**config.mk**
```make
export PLATFORM = asap7
export DESIGN_NAME = btn_debounce_multi
export DESIGN_NICKNAME = d
export VERILOG_FILES = /design/src/rtl/btn_pkg.sv /design/src/rtl/btn_debounce_chan.sv /design/src/rtl/btn_debounce_multi.sv
export SDC_FILE = /design/constraint.sdc
export NUM_CORES = 1
export LEC_CHECK = 0
export ABC_AREA = 1
export BUFFER_PORTS_ARGS = -buffer_cell BUFx2_ASAP7_75t_R
export CORE_MARGIN = 2
export CORE_UTILIZATION = 30
export CORNER = WC
export DETAILED_ROUTE_END_ITERATION = 12
export SYNTH_ARGS = -nofsm -noshare
export SYNTH_HDL_FRONTEND = slang
export SYNTH_SLANG_ARGS = --single-unit
```
**constraint.sdc**
```tcl
# times in ps, capacitances in fF
create_clock -name clk -period 464 [get_ports clk]
set_input_delay 23.2 -clock clk [delete_from_list [all_inputs] [get_ports clk]]
set_output_delay 23.2 -clock clk [all_outputs]
set_load 2 [all_outputs]
```
**src/rtl/btn_pkg.sv**
```systemverilog
// Shared types and helpers for the multi-channel button conditioner.
package btn_pkg;

  typedef enum logic [1:0] {
    IDLE      = 2'd0,
    PRESS_CHK = 2'd1,
    HELD      = 2'd2,
    REL_CHK   = 2'd3
  } btn_state_t;

  // Bits needed to hold 0..max_val; never narrower than one bit.
  function automatic int unsigned cnt_width(input int unsigned max_val);
    int unsigned w;
    w = $clog2(max_val + 32'd1);
    return (w == 0) ? 32'd1 : w;
  endfunction

endpackage

```
**src/rtl/btn_debounce_chan.sv**
```systemverilog
// One button channel: 2-flop synchroniser, edge debounce FSM, long-press and auto-repeat timing.
module btn_debounce_chan
  import btn_pkg::*;
#(
  parameter int unsigned ACTIVE_LOW      = 1,
  parameter int unsigned DEBOUNCE_CYCLES = 1000000,
  parameter int unsigned LONG_CYCLES     = 50000000,
  parameter int unsigned REPEAT_CYCLES   = 10000000
) (
  input  logic clk,
  input  logic rst,
  input  logic btn_raw,
  output logic btn_level,
  output logic press_pulse,
  output logic release_pulse,
  output logic long_pulse,
  output logic repeat_pulse
);

  localparam int unsigned DEB_W  = cnt_width(DEBOUNCE_CYCLES);
  localparam int unsigned HOLD_W = cnt_width(LONG_CYCLES);
  localparam int unsigned REP_W  = cnt_width(REPEAT_CYCLES);

  localparam logic              IDLE_LVL  = (ACTIVE_LOW != 0);
  localparam logic              REP_EN    = (REPEAT_CYCLES != 0);
  localparam logic [DEB_W-1:0]  DEB_LAST  = DEB_W'(DEBOUNCE_CYCLES - 32'd1);
  localparam logic [HOLD_W-1:0] HOLD_LAST = HOLD_W'(LONG_CYCLES - 32'd1);
  localparam logic [REP_W-1:0]  REP_LAST  =
    REP_W'((REPEAT_CYCLES == 0) ? 32'd0 : REPEAT_CYCLES - 32'd1);

  btn_state_t        state_q, state_d;
  logic              s1_q, s1_d, s2_q, s2_d;
  logic [DEB_W-1:0]  deb_cnt_q, deb_cnt_d;
  logic [HOLD_W-1:0] hold_cnt_q, hold_cnt_d;
  logic [REP_W-1:0]  rep_cnt_q, rep_cnt_d;
  logic              long_done_q, long_done_d;
  logic              level_q, level_d;
  logic              press_q, press_d;
  logic              release_q, release_d;
  logic              long_q, long_d;
  logic              repeat_q, repeat_d;
  logic              act_c;

  // Synchroniser resets to the idle pad level so reset never looks like a press.
  always_ff @(posedge clk) begin
    if (rst) begin
      state_q     <= IDLE;
      s1_q        <= IDLE_LVL;
      s2_q        <= IDLE_LVL;
      deb_cnt_q   <= '0;
      hold_cnt_q  <= '0;
      rep_cnt_q   <= '0;
      long_done_q <= 1'b0;
      level_q     <= 1'b0;
      press_q     <= 1'b0;
      release_q   <= 1'b0;
      long_q      <= 1'b0;
      repeat_q    <= 1'b0;
    end else begin
      state_q     <= state_d;
      s1_q        <= s1_d;
      s2_q        <= s2_d;
      deb_cnt_q   <= deb_cnt_d;
      hold_cnt_q  <= hold_cnt_d;
      rep_cnt_q   <= rep_cnt_d;
      long_done_q <= long_done_d;
      level_q     <= level_d;
      press_q     <= press_d;
      release_q   <= release_d;
      long_q      <= long_d;
      repeat_q    <= repeat_d;
    end
  end

  assign act_c = s2_q ^ IDLE_LVL;

  always_comb begin
    s1_d        = btn_raw;
    s2_d        = s1_q;
    state_d     = state_q;
    deb_cnt_d   = deb_cnt_q;
    hold_cnt_d  = hold_cnt_q;
    rep_cnt_d   = rep_cnt_q;
    long_done_d = long_done_q;
    level_d     = level_q;
    press_d     = 1'b0;
    release_d   = 1'b0;
    long_d      = 1'b0;
    repeat_d    = 1'b0;

    case (state_q)
      IDLE: begin
        if (act_c) begin
          state_d   = PRESS_CHK;
          deb_cnt_d = '0;
        end
      end
      PRESS_CHK: begin
        if (!act_c) begin
          state_d = IDLE;
        end else if (deb_cnt_q == DEB_LAST) begin
          state_d     = HELD;
          press_d     = 1'b1;
          level_d     = 1'b1;
          hold_cnt_d  = '0;
          long_done_d = 1'b0;
        end else begin
          deb_cnt_d = deb_cnt_q + DEB_W'(1);
        end
      end
      HELD: begin
        if (!act_c) begin
          state_d   = REL_CHK;
          deb_cnt_d = '0;
        end else if (!long_done_q) begin
          if (hold_cnt_q == HOLD_LAST) begin
            long_d      = 1'b1;
            long_done_d = 1'b1;
            rep_cnt_d   = '0;
          end else begin
            hold_cnt_d = hold_cnt_q + HOLD_W'(1);
          end
        end else if (REP_EN) begin
          if (rep_cnt_q == REP_LAST) begin
            repeat_d  = 1'b1;
            rep_cnt_d = '0;
          end else begin
            rep_cnt_d = rep_cnt_q + REP_W'(1);
          end
        end
      end
      REL_CHK: begin
        // Hold/repeat counters stay frozen so a release bounce resumes timing.
        if (act_c) begin
          state_d = HELD;
        end else if (deb_cnt_q == DEB_LAST) begin
          state_d   = IDLE;
          release_d = 1'b1;
          level_d   = 1'b0;
        end else begin
          deb_cnt_d = deb_cnt_q + DEB_W'(1);
        end
      end
      default: state_d = IDLE;
    endcase
  end

  assign btn_level     = level_q;
  assign press_pulse   = press_q;
  assign release_pulse = release_q;
  assign long_pulse    = long_q;
  assign repeat_pulse  = repeat_q;

endmodule

```
**src/rtl/btn_debounce_multi.sv**
```systemverilog
// N independent debounced button channels with press/release/long/repeat event pulses.
module btn_debounce_multi #(
  parameter int unsigned N_BTN           = 4,
  parameter int unsigned ACTIVE_LOW      = 1,
  parameter int unsigned DEBOUNCE_CYCLES = 1000000,
  parameter int unsigned LONG_CYCLES     = 50000000,
  parameter int unsigned REPEAT_CYCLES   = 10000000
) (
  input  logic             clk,
  input  logic             rst,
  input  logic [N_BTN-1:0] btn_raw,
  output logic [N_BTN-1:0] btn_level,
  output logic [N_BTN-1:0] press_pulse,
  output logic [N_BTN-1:0] release_pulse,
  output logic [N_BTN-1:0] long_pulse,
  output logic [N_BTN-1:0] repeat_pulse
);

  for (genvar i = 0; i < int'(N_BTN); i++) begin : g_chan
    btn_debounce_chan #(
      .ACTIVE_LOW      (ACTIVE_LOW),
      .DEBOUNCE_CYCLES (DEBOUNCE_CYCLES),
      .LONG_CYCLES     (LONG_CYCLES),
      .REPEAT_CYCLES   (REPEAT_CYCLES)
    ) u_chan (
      .clk           (clk),
      .rst           (rst),
      .btn_raw       (btn_raw[i]),
      .btn_level     (btn_level[i]),
      .press_pulse   (press_pulse[i]),
      .release_pulse (release_pulse[i]),
      .long_pulse    (long_pulse[i]),
      .repeat_pulse  (repeat_pulse[i])
    );
  end

endmodule

```
**asap7_excerpts/config.mk**
```make
# From asap7/config.mk (excerpt)
# A value set with ?= is a default, which the design's own settings replace.
export DONT_USE_CELLS          = *x1p*_ASAP7* *xp*_ASAP7*
export DONT_USE_CELLS          += SDF* ICG*
export MIN_ROUTING_LAYER       ?= M2
export MIN_CLK_ROUTING_LAYER   ?= M4
export MAX_ROUTING_LAYER       ?= M7
```
**asap7_excerpts/tech.lef**
```lef
# From asap7/lef/asap7_tech_1x_201209.lef (excerpt)
LAYER M2
  TYPE ROUTING ;
  DIRECTION HORIZONTAL ;
  WIDTH 0.018 ;
  PITCH 0.045 0.036 ;
END M2
LAYER M3
  TYPE ROUTING ;
  DIRECTION VERTICAL ;
  PITCH 0.036 ;
  WIDTH 0.018 ;
END M3
LAYER M4
  TYPE ROUTING ;
  DIRECTION HORIZONTAL ;
  PITCH 0.048 ;
  WIDTH 0.024 ;
END M4
LAYER M5
  TYPE ROUTING ;
  DIRECTION VERTICAL ;
  PITCH 0.048 ;
  WIDTH 0.024 ;
END M5
LAYER M6
  TYPE ROUTING ;
  DIRECTION HORIZONTAL ;
  PITCH 0.064 ;
  WIDTH 0.032 ;
END M6
LAYER M7
  TYPE ROUTING ;
  DIRECTION VERTICAL ;
  PITCH 0.064 ;
  WIDTH 0.032 ;
  TYPE ROUTING ;
  DIRECTION VERTICAL ;
END M7
# From asap7/lef/asap7sc7p5t_28_R_1x_220121a.lef (excerpt)
SITE asap7sc7p5t
  CLASS CORE ;
  SIZE 0.054 BY 0.270 ;
END asap7sc7p5t
```
**asap7_excerpts/setRC.tcl**
```tcl
# From asap7/setRC.tcl (excerpt)
# Resistance in kohm and capacitance in fF, per um of wire. Final timing uses extracted values instead.
set_layer_rc -layer M2 -resistance 4.62311E-02 -capacitance 1.84542E-01
set_layer_rc -layer M3 -resistance 3.63251E-02 -capacitance 1.53955E-01
set_layer_rc -layer M4 -resistance 2.03083E-02 -capacitance 1.89434E-01
set_layer_rc -layer M5 -resistance 1.93005E-02 -capacitance 1.71593E-01
set_layer_rc -layer M6 -resistance 1.18619E-02 -capacitance 1.76146E-01
set_layer_rc -layer M7 -resistance 1.25311E-02 -capacitance 1.47030E-01
set_wire_rc -signal -resistance 3.23151E-02 -capacitance 1.73323E-01
set_wire_rc -clock -resistance 5.13971E-02 -capacitance 1.44549E-01
```
**asap7_excerpts/cells.lib**
```liberty
/* Excerpt of the cell library that the flow read, with its values unchanged. Cells: for some kinds
   of gate, the type with the most instances after synthesis of run 1. Some cells of the worst setup
   path after layout of run 1 are included. Delay tables are given for some arcs of that path. The
   other tables are samples, cut to their first index points. Units and nominal conditions, the same
   in each file, are given once. Other cells, attributes and tables are omitted. */
/* asap7/lib/NLDM/asap7sc7p5t_AO_RVT_SS_nldm_211120.lib.gz */
library (asap7sc7p5t_AO_RVT_SS_nldm_211120) {
  delay_model : table_lookup;
  capacitive_load_unit (1,ff);
  leakage_power_unit : "1pW";
  time_unit : "1ps";
  voltage_unit : "1V";
  input_threshold_pct_fall : 50;
  input_threshold_pct_rise : 50;
  nom_temperature : 100;
  nom_voltage : 0.63;
  output_threshold_pct_fall : 50;
  output_threshold_pct_rise : 50;
  slew_lower_threshold_pct_fall : 10;
  slew_lower_threshold_pct_rise : 10;
  slew_upper_threshold_pct_fall : 90;
  slew_upper_threshold_pct_rise : 90;
  operating_conditions (PVT_0P63V_100C) {
    process : 1;
    temperature : 100;
    voltage : 0.63;
  }
  lu_table_template (delay_template_7x7_x1) {
    variable_1 : input_net_transition;
    variable_2 : total_output_net_capacitance;
  }
  cell (AOI21x1_ASAP7_75t_R) {
    area : 0.11664;
    pin (Y) {
      direction : output;
      function : "(!A1 * !B) + (!A2 * !B)";
      timing () {
        related_pin : "A2";
        timing_sense : negative_unate;
        timing_type : combinational;
        cell_fall (delay_template_7x7_x1) {
          index_1 ("5, 10, 20, 40, 80, 160, 320");
          index_2 ("0.36, 0.72, 1.44, 2.88, 5.76, 11.52, 23.04");
          values ( \
            "9.17228, 10.7989, 14.006, 20.3367, 32.9258, 58.0341, 108.189", \
            "10.5141, 12.1533, 15.3691, 21.7282, 34.3128, 59.4333, 109.574", \
            "12.8582, 14.7071, 18.0327, 24.4116, 37.0325, 62.1217, 112.219", \
            "16.4604, 18.6395, 22.541, 29.6529, 42.3561, 67.3066, 117.723", \
            "21.5378, 24.4208, 29.4276, 37.9724, 52.5828, 78.2096, 128.611", \
            "28.1903, 32.1549, 38.9554, 50.2978, 68.5591, 98.1396, 150.36", \
            "37.0893, 42.5144, 51.7831, 67.3349, 91.6053, 128.979, 189.995" \
          );
        }
      }
    }
    pin (A1) {
      direction : input;
      capacitance : 1.02945;
    }
    pin (A2) {
      direction : input;
      capacitance : 0.885352;
    }
    pin (B) {
      direction : input;
      capacitance : 1.06635;
    }
  }
}
/* asap7/lib/NLDM/asap7sc7p5t_INVBUF_RVT_SS_nldm_220122.lib.gz */
library (asap7sc7p5t_INVBUF_RVT_SS_nldm_211120) {
  cell (INVx1_ASAP7_75t_R) {
    area : 0.04374;
    leakage_power () {
      value : 707.158;
    }
    pin (Y) {
      direction : output;
      function : "!A";
    }
    pin (A) {
      direction : input;
      capacitance : 0.578766;
    }
  }
}
/* asap7/lib/NLDM/asap7sc7p5t_OA_RVT_SS_nldm_211120.lib.gz */
library (asap7sc7p5t_OA_RVT_SS_nldm_211120) {
  lu_table_template (delay_template_7x7_x1) {
    variable_1 : input_net_transition;
    variable_2 : total_output_net_capacitance;
  }
  cell (OAI21x1_ASAP7_75t_R) {
    area : 0.11664;
    pin (Y) {
      direction : output;
      function : "(!A1 * !A2) + (!B)";
      timing () {
        related_pin : "A2";
        timing_sense : negative_unate;
        timing_type : combinational;
        cell_fall (delay_template_7x7_x1) {
          index_1 ("5, 10, 20, 40, 80, 160, 320");
          index_2 ("0.72, 1.44, 2.88, 5.76, 11.52, 23.04, 46.08");
          values ( \
            "10.9472, 14.1369, 20.4552, 33.0275, 58.1278, 108.28, 208.552", \
            "12.3579, 15.5577, 21.8697, 34.47, 59.5622, 109.704, 209.95", \
            "14.9205, 18.25, 24.5321, 37.1609, 62.2959, 112.46, 212.663", \
            "18.8855, 22.7291, 29.7873, 42.5537, 67.5374, 117.713, 217.985", \
            "24.6344, 29.6402, 38.1555, 52.697, 78.3975, 128.618, 228.891", \
            "32.2809, 39.1273, 50.472, 68.7485, 98.4103, 150.549, 250.888", \
            "42.4295, 51.7722, 67.3985, 91.4847, 128.525, 189.659, 293.727" \
          );
        }
      }
    }
    pin (A1) {
      direction : input;
      capacitance : 1.02824;
    }
    pin (A2) {
      direction : input;
      capacitance : 0.874367;
    }
    pin (B) {
      direction : input;
      capacitance : 1.16756;
    }
  }
}
/* asap7/lib/NLDM/asap7sc7p5t_SEQ_RVT_SS_nldm_220123.lib */
library (asap7sc7p5t_SEQ_RVT_SS_nldm_220123) {
  power_lut_template (passive_power_template_7x1) {
    variable_1 : input_transition_time;
  }
  cell (DFFHQNx1_ASAP7_75t_R) {
    area : 0.2916;
    leakage_power () {
      value : 3148.24;
    }
    pin (QN) {
      direction : output;
      function : "IQN";
    }
    pin (CLK) {
      direction : input;
      capacitance : 0.446638;
      internal_power () {
        when : "(!D * !QN)";
        fall_power (passive_power_template_7x1) {
          index_1 ("5, 10, 20");
          values ( \
            "0.451302, 0.449199, 0.445102" \
          );
        }
      }
    }
    pin (D) {
      direction : input;
      capacitance : 0.524726;
    }
    ff (IQN,IQNN) {
      clocked_on : "CLK";
      next_state : "!D";
    }
  }
}
/* asap7/lib/NLDM/asap7sc7p5t_SIMPLE_RVT_SS_nldm_211120.lib.gz */
library (asap7sc7p5t_SIMPLE_RVT_SS_nldm_211120) {
  lu_table_template (delay_template_7x7_x1) {
    variable_1 : input_net_transition;
    variable_2 : total_output_net_capacitance;
  }
  power_lut_template (power_template_7x7_x1) {
    variable_1 : input_transition_time;
    variable_2 : total_output_net_capacitance;
  }
  cell (NAND2x1_ASAP7_75t_R) {
    area : 0.08748;
    leakage_power () {
      value : 1019.9;
    }
    pin (Y) {
      direction : output;
      function : "(!A) + (!B)";
      timing () {
        related_pin : "A";
        timing_sense : negative_unate;
        timing_type : combinational;
        cell_rise (delay_template_7x7_x1) {
          index_1 ("5, 10, 20, 40, 80, 160, 320");
          index_2 ("0.72, 1.44, 2.88, 5.76, 11.52, 23.04, 46.08");
          values ( \
            "15.0962, 19.883, 29.2549, 47.7918, 84.6969, 158.391, 305.688", \
            "16.7544, 21.5823, 30.9931, 49.4975, 86.3887, 160.096, 307.408", \
            "20.3222, 25.1208, 34.5319, 53.1347, 90.0094, 163.691, 310.89", \
            "27.0473, 32.5429, 42.1174, 60.3528, 97.3364, 171.251, 318.23", \
            "36.5192, 44.0199, 56.3233, 75.6876, 112.783, 186.234, 333.076", \
            "49.6106, 59.9014, 76.6312, 102.907, 143.096, 216.843, 363.528", \
            "67.8863, 81.7722, 104.887, 140.586, 195.538, 278.349, 425.004" \
          );
        }
      }
      internal_power () {
        related_pin : "B";
        rise_power (power_template_7x7_x1) {
          index_1 ("5, 10");
          index_2 ("0.72, 1.44, 2.88");
          values ( \
            "0.154834, 0.159677, 0.1632", \
            "0.148475, 0.154539, 0.158739" \
          );
        }
      }
    }
    pin (A) {
      direction : input;
      capacitance : 0.924899;
    }
    pin (B) {
      direction : input;
      capacitance : 0.924444;
    }
  }
  cell (NOR2x1_ASAP7_75t_R) {
    area : 0.08748;
    leakage_power () {
      value : 1352.53;
    }
    pin (Y) {
      direction : output;
      function : "(!A * !B)";
    }
    pin (A) {
      direction : input;
      capacitance : 0.940205;
    }
    pin (B) {
      direction : input;
      capacitance : 0.955654;
    }
  }
}
```
==> Use of the excerpt's cells after synthesis of run 1 <==
{ "synth_cells_by_type": {"columns": ["cell", "count", "total_area_um2"], "rows": [
  ["NAND2x1", 422, 36.917],
  ["NOR2x1", 359, 31.405],
  ["INVx1", 334, 14.609],
  ["DFFHQNx1", 320, 93.312],
  ["AOI21x1", 279, 32.543],
  ["OAI21x1", 72, 8.398],
  ["types not in the excerpt (28)", 1018, 108.708],
  ["all cells", 2804, 325.892]
]} }

==> Worst setup path after layout of run 1, arc by arc <==
Loads are pin plus wire capacitance. Wire resistance can move a delay away from a plain table lookup.
{ "layout_launch": {"path_kind": "register -> register", "launch_clock_arrival_ps": 130.7} }
{ "layout_path_arcs": {"columns": ["cell", "pins", "edges", "wire_delay_in_ps", "input_slew_ps", "fanout", "load_cap_fF", "cell_delay_ps", "out_arrival_ps"], "rows": [
  ["DFFHQNx1", "CLK to QN", "rise to fall", 0.0, 22.7, 4, 3.41, 100.0, 230.6],
  ["AND2x2", "B to Y", "fall to fall", 0.3, 61.1, 3, 2.60, 50.6, 281.4],
  ["INVx1", "A to Y", "fall to rise", 0.2, 22.4, 3, 2.68, 28.9, 310.6],
  ["AOI21x1", "A2 to Y", "rise to fall", 0.1, 44.2, 4, 4.08, 35.8, 346.5],
  ["NAND2x2", "A to Y", "fall to rise", 0.3, 50.5, 6, 6.74, 48.7, 395.5],
  ["NAND2x2", "B to Y", "rise to fall", 0.4, 64.3, 9, 7.49, 40.8, 436.8],
  ["BUFx3", "A to Y", "fall to fall", 0.8, 52.0, 5, 5.43, 48.6, 486.1],
  ["NAND2x1", "A to Y", "fall to rise", 0.7, 27.0, 2, 1.92, 30.9, 517.6],
  ["OAI21x1", "A2 to Y", "rise to fall", 0.1, 40.5, 1, 1.11, 21.0, 538.8],
  ["AOI21x1", "B to Y", "fall to rise", 0.1, 22.2, 1, 0.58, 19.1, 558.0]
]} }
{ "layout_path_end": {"t_arrival_ps": 558.0, "required_ps": 568.0, "slack_ps": 10.0} }

==> run summary, run 1 <==
===============================================================================
Outcome                                                               completed
Die Area                                                               1370 um2
Most frequent cells after synthesis                                422 x NAND2x1_ASAP7_75t_R, 359 x NOR2x1_ASAP7_75t_R, 334 x INVx1_ASAP7_75t_R
Placement-stage cell area                                               352 um2
Area of all placed cells without fillers                                366 um2
Clock insertion delay at the later pin of the skew report                131 ps
Proportion of synthesized chip area in sequential cells                   0.286
Max-cap violations                                                            0
Floorplan core area                                                    1070 um2
Count of boundary I/O pins                                                   26
Multi-input combinational cell area                                     212 um2
Slew at the pin with the worst max-slew slack                            213 ps
Path category of the worst min-delay check                         primary input to flip-flop
Cells after synthesis                                                      2804
Clock transition at the registers of the reported paths                   23 ps
Final weighted congestion of routability-driven global placement          0.554
Number of DRC markers after the initial detailed-route iteration            395
Async SR Flop Fraction                                                        0
Cell at the root of the clock tree                                 BUFx8_ASAP7_75t_R
Count of cell types in the netlist                                           34
Number of global-route vias before repair                                 21.0k
Syn nets                                                                   2810
Net count, final                                                           3055
Cell Rows                                                                   121
Largest buffer count on any clock path                                        3
Ant. Diodes                                                                   0
Critical path launch point type                                       flip-flop
Critical path capture point type                                      flip-flop
Vias                                                                      22.5k
Global-route total usage across every layer                              0.0531
Initial core utilization                                                  0.303
Congestion Overflow GR                                                        0
Final Skew                                                              12.9 ps
Max-slew violation count                                                      0
Setup TNS after final layout                                               0 ps
Setup violators final                                                         0
Maximum level of the CTS H-tree                                               1
Residual DRC count                                                            0
Start-to-end type of the worst setup path                          flip-flop to flip-flop
VDD IR-drop max                                                         3.16 mV
Total clock buffers created by CTS                                           21
Critical-path maximum fanout                                                  9
Sinks on the clock net                                                      320
DIE WIDTH                                                               37.0 um
Final Hold Violating Endpoints                                                0
Max Clock Freq                                                         2200 MHz
Global-route wire length before repair                                  9970 um
Number of warnings reported in the yosys synthesis log                        1
Launch instance of the worst register-to-register path             g_chan[1].u_chan.state_q[1]
Launch point of the critical path                                  g_chan[1].u_chan.state_q[1]
Clock tree from TritonCTS                                                 built
Pwr/cell area                                                       3370 nW/um2
Synth Cell Area                                                         326 um2
I/O Buffers                                                                  25
Number of filler instances in the final layout                             5122
Area Overhead vs Synth                                                    12.2%
Mean routed wirelength per cell                                         1.82 um
Final worst setup slack                                                 9.97 ps
Maximum number of pins on one net before global-route repair                 38
Area share of the largest cell type after synthesis                       0.286
#FFs+latches synth                                                          320
Cells taking the most area after synthesis                         DFFHQNx1_ASAP7_75t_R 29%, NAND2x1_ASAP7_75t_R 11%, AOI21x1_ASAP7_75t_R 10%
Share of cells above drive strength 1                                     0.274
CP arrival                                                               558 ps
Cell leakage power                                                      4790 nW
Iteration count of the initial detailed-routing pass                          4
Total Routed Length                                                     6130 um
Period minus WS final                                                    454 ps
Via-to-Cell Ratio                                                          6.67
Data required time at the worst endpoint                                 568 ps
Most used standard cell by instance count after synthesis          NAND2x1_ASAP7_75t_R
Mean cell area of the mapped netlist                                  0.116 um2
Number of routed nets with antenna violations                                 0
Post-DP HPWL                                                            4470 um
Worst min-delay path startpoint                                             rst
Die outline height                                                      37.0 um
Fraction of the cycle the final worst path needs                          0.979
Flip-flop cell with the highest count after synthesis              DFFHQNx1_ASAP7_75t_R
Worst setup slack before clock tree synthesis                         -0.124 ps
Area taken by flip-flops and latches                                   93.3 um2
Slew headroom                                                             0.334
Post-synth top area cell                                           DFFHQNx1_ASAP7_75t_R
Unrepaired setup endpoints after global routing                            true
===============================================================================
==> metal layers <==
| metal | global-route usage | vias up | wire length [um] |
|---|---|---|---|
| M1 | - | 9521 | - |
| M2 | 0.135 | 12400 | 2840 |
| M3 | 0.108 | 513 | 2940 |
| M4 | 0.00710 | 45 | 267 |
| M5 | 0.00663 | 0 | 86 |
| M6 | 0 | 0 | 0 |
| M7 | 0 | - | 0 |
==> critical path: stages (launching register included) <==
cell and delay, ps:
DFFHQNx1_ASAP7_75t_R 100, AND2x2_ASAP7_75t_R 51, INVx1_ASAP7_75t_R 29, AOI21x1_ASAP7_75t_R 36, NAND2x2_ASAP7_75t_R 49, NAND2x2_ASAP7_75t_R 41, BUFx3_ASAP7_75t_R 49, NAND2x1_ASAP7_75t_R 31
OAI21x1_ASAP7_75t_R 21, AOI21x1_ASAP7_75t_R 19
==> what timing repair did <==
action / 4_1_cts / 5_1_grt
setup endpoints to repair: 24 / 189
resized for setup: 0 / 42
pin swaps: 2 / 14
gates cloned: 0 / 3
hold endpoints to repair: 24 / 0
hold buffers: 18 / 0
setup buffers: 1 / 24
==> sequential cells by signal, indices dropped and copies added, names as in the netlist <==
register	count
g_chan.u_chan.long_done_q	4
g_chan.u_chan.deb_cnt_q	80
g_chan.u_chan.release_pulse	4
g_chan.u_chan.s1_q	4
g_chan.u_chan.rep_cnt_q	96
g_chan.u_chan.state_q	8
g_chan.u_chan.press_pulse	4
g_chan.u_chan.repeat_pulse	4
g_chan.u_chan.btn_level	4
g_chan.u_chan.s2_q	4
g_chan.u_chan.hold_cnt_q	104
g_chan.u_chan.long_pulse	4
==> cell usage in the layout (no fill, tap or decap), types with 4 or more instances in the layout <==
| master | count |
|---|---|
| BUFx5_ASAP7_75t_R | 4 |
| AOI211x1_ASAP7_75t_R | 9 |
| BUFx3_ASAP7_75t_R | 22 |
| INVx3_ASAP7_75t_R | 4 |
| NOR3x1_ASAP7_75t_R | 29 |
| OR4x1_ASAP7_75t_R | 15 |
| BUFx6f_ASAP7_75t_R | 19 |
| AOI221x1_ASAP7_75t_R | 4 |
| NAND2x1_ASAP7_75t_R | 378 |
| OA21x2_ASAP7_75t_R | 108 |
| NOR2x1_ASAP7_75t_R | 346 |
| NAND3x1_ASAP7_75t_R | 98 |
| OR3x1_ASAP7_75t_R | 34 |
| BUFx8_ASAP7_75t_R | 4 |
| INVx1_ASAP7_75t_R | 319 |
| DFFHQNx1_ASAP7_75t_R | 320 |
| BUFx10_ASAP7_75t_R | 9 |
| BUFx16f_ASAP7_75t_R | 18 |
| NAND2x2_ASAP7_75t_R | 52 |
| AND4x1_ASAP7_75t_R | 26 |
| AO21x1_ASAP7_75t_R | 125 |
| BUFx2_ASAP7_75t_R | 299 |
| BUFx4f_ASAP7_75t_R | 5 |
| OA211x2_ASAP7_75t_R | 7 |
| XOR2x2_ASAP7_75t_R | 77 |
| AND5x1_ASAP7_75t_R | 8 |
| AOI21x1_ASAP7_75t_R | 279 |
| NOR2x2_ASAP7_75t_R | 21 |
| XNOR2x2_ASAP7_75t_R | 5 |
| OR2x2_ASAP7_75t_R | 16 |
| INVx2_ASAP7_75t_R | 15 |
| AND3x1_ASAP7_75t_R | 157 |
| OAI22x1_ASAP7_75t_R | 4 |
| OAI21x1_ASAP7_75t_R | 72 |
| AND2x2_ASAP7_75t_R | 138 |
==> path summary, 6_finish.rpt <==
| path | to | slack [ps] | cells after the start |
|---|---|---|---|
| setup / recovery | g_chan[1].u_chan.deb_cnt_q[19] | 10 | 9 |
| hold reg to reg | g_chan[2].u_chan.s2_q | 66 | 1 |
| hold / removal | g_chan[3].u_chan.s1_q | 10 | 4 |
| setup reg to reg | g_chan[1].u_chan.deb_cnt_q[19] | 10 | 9 |
==> kinds of logic after synthesis <==
family	Yosys count	share of synthesized area
AND/OR/NAND/NOR	1325	0.391
AO/OA/AOI/OAI	613	0.207
XOR/XNOR	82	0.0404
buffers and inverters	464	0.0759
flip-flops	320	0.286
==> layout make-up <==
cell class                      count  share of cell area
Tap cell                          303              0.0242
Sequential cell                   320               0.255
Timing Repair Buffer              346              0.0759
Clock inverter                      1            0.000199
Clock buffer                       36              0.0241
Inverter                          340              0.0419
Multi-Input combinational cell   2020               0.579
==> metrics by stage <==
stage / hold slack, ps / utilization / power [mW] / cells
global route: 1.21 / 0.340 / 1.26 / 3366
floorplan: 39.6 / - / 0.702 / 2804
detailed placement: 64.8 / 0.328 / 0.709 / 3283
CTS: 0.533 / 0.337 / 1.24 / 3339
global placement: 64.5 / 0.328 / 0.709 / 3283
finish: 9.71 / 0.340 / 1.23 / 3366
==> power by group <==
group | leakage (nW) | switching [mW] | total, mW | internal (mW)
combinational | 3800 | 0.0278 | 0.0426 | 0.0111
sequential | 807 | 0.00102 | 0.647 | 0.645
clock | 187 | 0.235 | 0.543 | 0.308
Note: power is estimated with default switching activity, not from simulation.
==> run 2, diff against run 1 <==
--- a/config.mk
+++ b/config.mk
@@ -11,6 +11,7 @@
 export CORE_UTILIZATION = 30
 export CORNER = WC
 export DETAILED_ROUTE_END_ITERATION = 12
+export RECOVER_POWER = 50
 export SYNTH_ARGS = -nofsm -noshare
 export SYNTH_HDL_FRONTEND = slang
 export SYNTH_SLANG_ARGS = --single-unit
==> run 2 against run 1 <==
  * The run now ends with max-slew violations unresolved
  * Core utilization barely moved
  * Critical path depth rose by 1
  * Non-clock buffer count did not move
  * Clock-buffer cell count did not move
  * Sequential cell count did not move
  * Fmax fell by 0.20%
  * Critical path type unchanged
  * Largest cell class unchanged
  * Highest routed layer unchanged
==> run summary, run 2 (synthesis results as in run 1) <==
===============================================================================
Total Routed Length                                                     6120 um   was 6130 um
Unrepaired setup endpoints after global routing                            true   unchanged
Register with the most flip-flops                                  g_chan.u_chan.hold_cnt_q   unchanged
Placement-stage cell area                                               352 um2   unchanged
Setup TNS after final layout                                               0 ps   unchanged
Mean routed wirelength per cell                                         1.82 um   about the same
Setup violators final                                                         0   unchanged
Ant. Diodes                                                                   0   unchanged
Sinks on the clock net                                                      320   unchanged
Die Area                                                               1370 um2   unchanged
Clock transition at the registers of the reported paths                   22 ps   was 23 ps
Iteration count of the initial detailed-routing pass                          4   unchanged
Clock insertion delay at the later pin of the skew report                131 ps   about the same
Net count, final                                                           3055   unchanged
Congestion Overflow GR                                                        0   unchanged
Max-cap violations                                                            0   unchanged
Initial core utilization                                                  0.303   unchanged
Maximum level of the CTS H-tree                                               1   unchanged
Number of routed nets with antenna violations                                 0   unchanged
Critical-path maximum fanout                                                 11   was 9
Path category of the worst min-delay check                         primary input to flip-flop   unchanged
Number of DRC markers after the initial detailed-route iteration            389   was 395
Cell at the root of the clock tree                                 BUFx8_ASAP7_75t_R   unchanged
Floorplan core area                                                    1070 um2   unchanged
Critical path launch point type                                       flip-flop   unchanged
Critical path capture point type                                      flip-flop   unchanged
I/O Buffers                                                                  25   unchanged
Max-slew violation count                                                     36   was 0
Global-route wire length before repair                                  9970 um   unchanged
DIE WIDTH                                                               37.0 um   unchanged
Data required time at the worst endpoint                                 559 ps   was 568 ps
Slew headroom                                                           -0.0919   was 0.334
Area Overhead vs Synth                                                    12.1%   was 12.2%
Hold_ws                                                                 28.7 ps   was 9.71 ps
Power, Total                                                            1.23 mW   about the same
Share of cells above drive strength 1                                     0.273   was 0.274
Period minus WS final                                                    455 ps   was 454 ps
Most common cell after layout, fill and taps aside                 NAND2x1_ASAP7_75t_R   unchanged
Final worst setup slack                                                 9.08 ps   was 9.97 ps
Area of all placed cells without fillers                                365 um2   was 366 um2
Vias                                                                      22.4k   was 22.5k
Residual DRC count                                                            0   unchanged
Maximum number of pins on one net before global-route repair                 38   unchanged
Number of global-route vias before repair                                 21.0k   unchanged
Max Clock Freq                                                         2200 MHz   about the same
Start-to-end type of the worst setup path                          flip-flop to flip-flop   unchanged
Largest register FFs                                                        104   unchanged
Number of filler instances in the final layout                             5128   was 5122
Commonest cells after routing, fill and taps aside                 378 x NAND2x1_ASAP7_75t_R, 347 x NOR2x1_ASAP7_75t_R, 320 x INVx1_ASAP7_75t_R, 320 x DFFHQNx1_ASAP7_75t_R, 304 x BUFx2_ASAP7_75t_R   was 378 x NAND2x1_ASAP7_75t_R, 346 x NOR2x1_ASAP7_75t_R, 320 x DFFHQNx1_ASAP7_75t_R
CP arrival                                                               550 ps   was 558 ps
Area taken by flip-flops and latches                                   93.3 um2   unchanged
Clock tree from TritonCTS                                                 built   unchanged
Count of boundary I/O pins                                                   26   unchanged
Die outline height                                                      37.0 um   unchanged
Post-DP HPWL                                                            4470 um   unchanged
Cell leakage power                                                      4780 nW   was 4790 nW
Final Hold Violating Endpoints                                                0   unchanged
Slew at the pin with the worst max-slew slack                            349 ps   was 213 ps
Via-to-Cell Ratio                                                          6.66   was 6.67
Total clock buffers created by CTS                                           21   unchanged
Outcome                                                            finished, violations left   was completed
Global-route total usage across every layer                              0.0531   unchanged
Final weighted congestion of routability-driven global placement          0.554   unchanged
Pwr/cell area                                                       3370 nW/um2   about the same
Worst setup slack before clock tree synthesis                         -0.124 ps   unchanged
Largest registers                                                  g_chan.u_chan.hold_cnt_q x104, g_chan.u_chan.rep_cnt_q x96, g_chan.u_chan.deb_cnt_q x80   unchanged
Final Skew                                                              13.0 ps   was 12.9 ps
Multi-input combinational cell area                                     211 um2   was 212 um2
Fraction of the cycle the final worst path needs                          0.980   was 0.979
VDD IR-drop max                                                         3.17 mV   was 3.16 mV
Largest buffer count on any clock path                                        3   unchanged
Cell Rows                                                                   121   unchanged
Violations in the final reports                                    max-slew violations
===============================================================================
## run 2: what timing repair did
item	4_1_cts	5_1_grt
pin swaps	2	14
resized for setup	0	42
endpoints found under the setup margin	24	189
setup buffers	1	24
hold endpoints to repair	24	0
hold buffers	18	0
cloned	0	3
## run 2: where the power goes
part | internal (mW) | switching (mW) | total [mW] | leakage [nW]
logic | 0.0109 | 0.0277 | 0.0424 | 3790
clock network | 0.308 | 0.235 | 0.543 | 187
registers | 0.645 | 0.00102 | 0.647 | 807
total | 0.964 | 0.264 | 1.23 | 4780
## run 2: worst paths after layout
check,depth (start not counted),startpoint,slack (ps),end
worst max-delay path,10,g_chan[2].u_chan.deb_cnt_q[14],9,g_chan[2].u_chan.deb_cnt_q[1]
worst min-delay path,6,btn_raw[3],29,g_chan[3].u_chan.s1_q
worst max register to register,10,g_chan[2].u_chan.deb_cnt_q[14],9,g_chan[2].u_chan.deb_cnt_q[1]
worst min register to register,1,g_chan[2].u_chan.s1_q,66,g_chan[2].u_chan.s2_q
## run 2: layer usage
metal / wire (um) / GRT usage / up-vias
M3: 2940 / 0.108 / 505
M6: 0 / 0 / 0
M5: 87 / 0.00663 / 0
M2: 2830 / 0.135 / 12400
M1: - / - / 9522
M4: 262 / 0.00710 / 49
M7: 0 / 0 / -
## run 2: final cells by class
cell class                      count  area share
Tap cell                          303      0.0242
Timing Repair Buffer              346      0.0752
Inverter                          340      0.0418
Clock buffer                       36      0.0241
Multi-Input combinational cell   2020       0.579
Clock inverter                      1    0.000200
Sequential cell                   320       0.256
## run 2: worst max-delay path: stages (launching register included)
cell                  delay [ps]
DFFHQNx1_ASAP7_75t_R          90
INVx1_ASAP7_75t_R             33
NAND2x1_ASAP7_75t_R           25
NOR2x1_ASAP7_75t_R            22
NAND2x1_ASAP7_75t_R           25
NOR3x1_ASAP7_75t_R            28
BUFx2_ASAP7_75t_R             45
NOR2x2_ASAP7_75t_R            17
INVx1_ASAP7_75t_R             50
OR3x1_ASAP7_75t_R             62
AOI21x1_ASAP7_75t_R           19
## run 2: stage by stage
stage / util / cells
2_1_floorplan: - / 2804
3_3_place_gp: 0.328 / 3283
3_5_place_dp: 0.328 / 3283
4_1_cts: 0.337 / 3339
5_1_grt: 0.340 / 3366
6_report: 0.340 / 3366
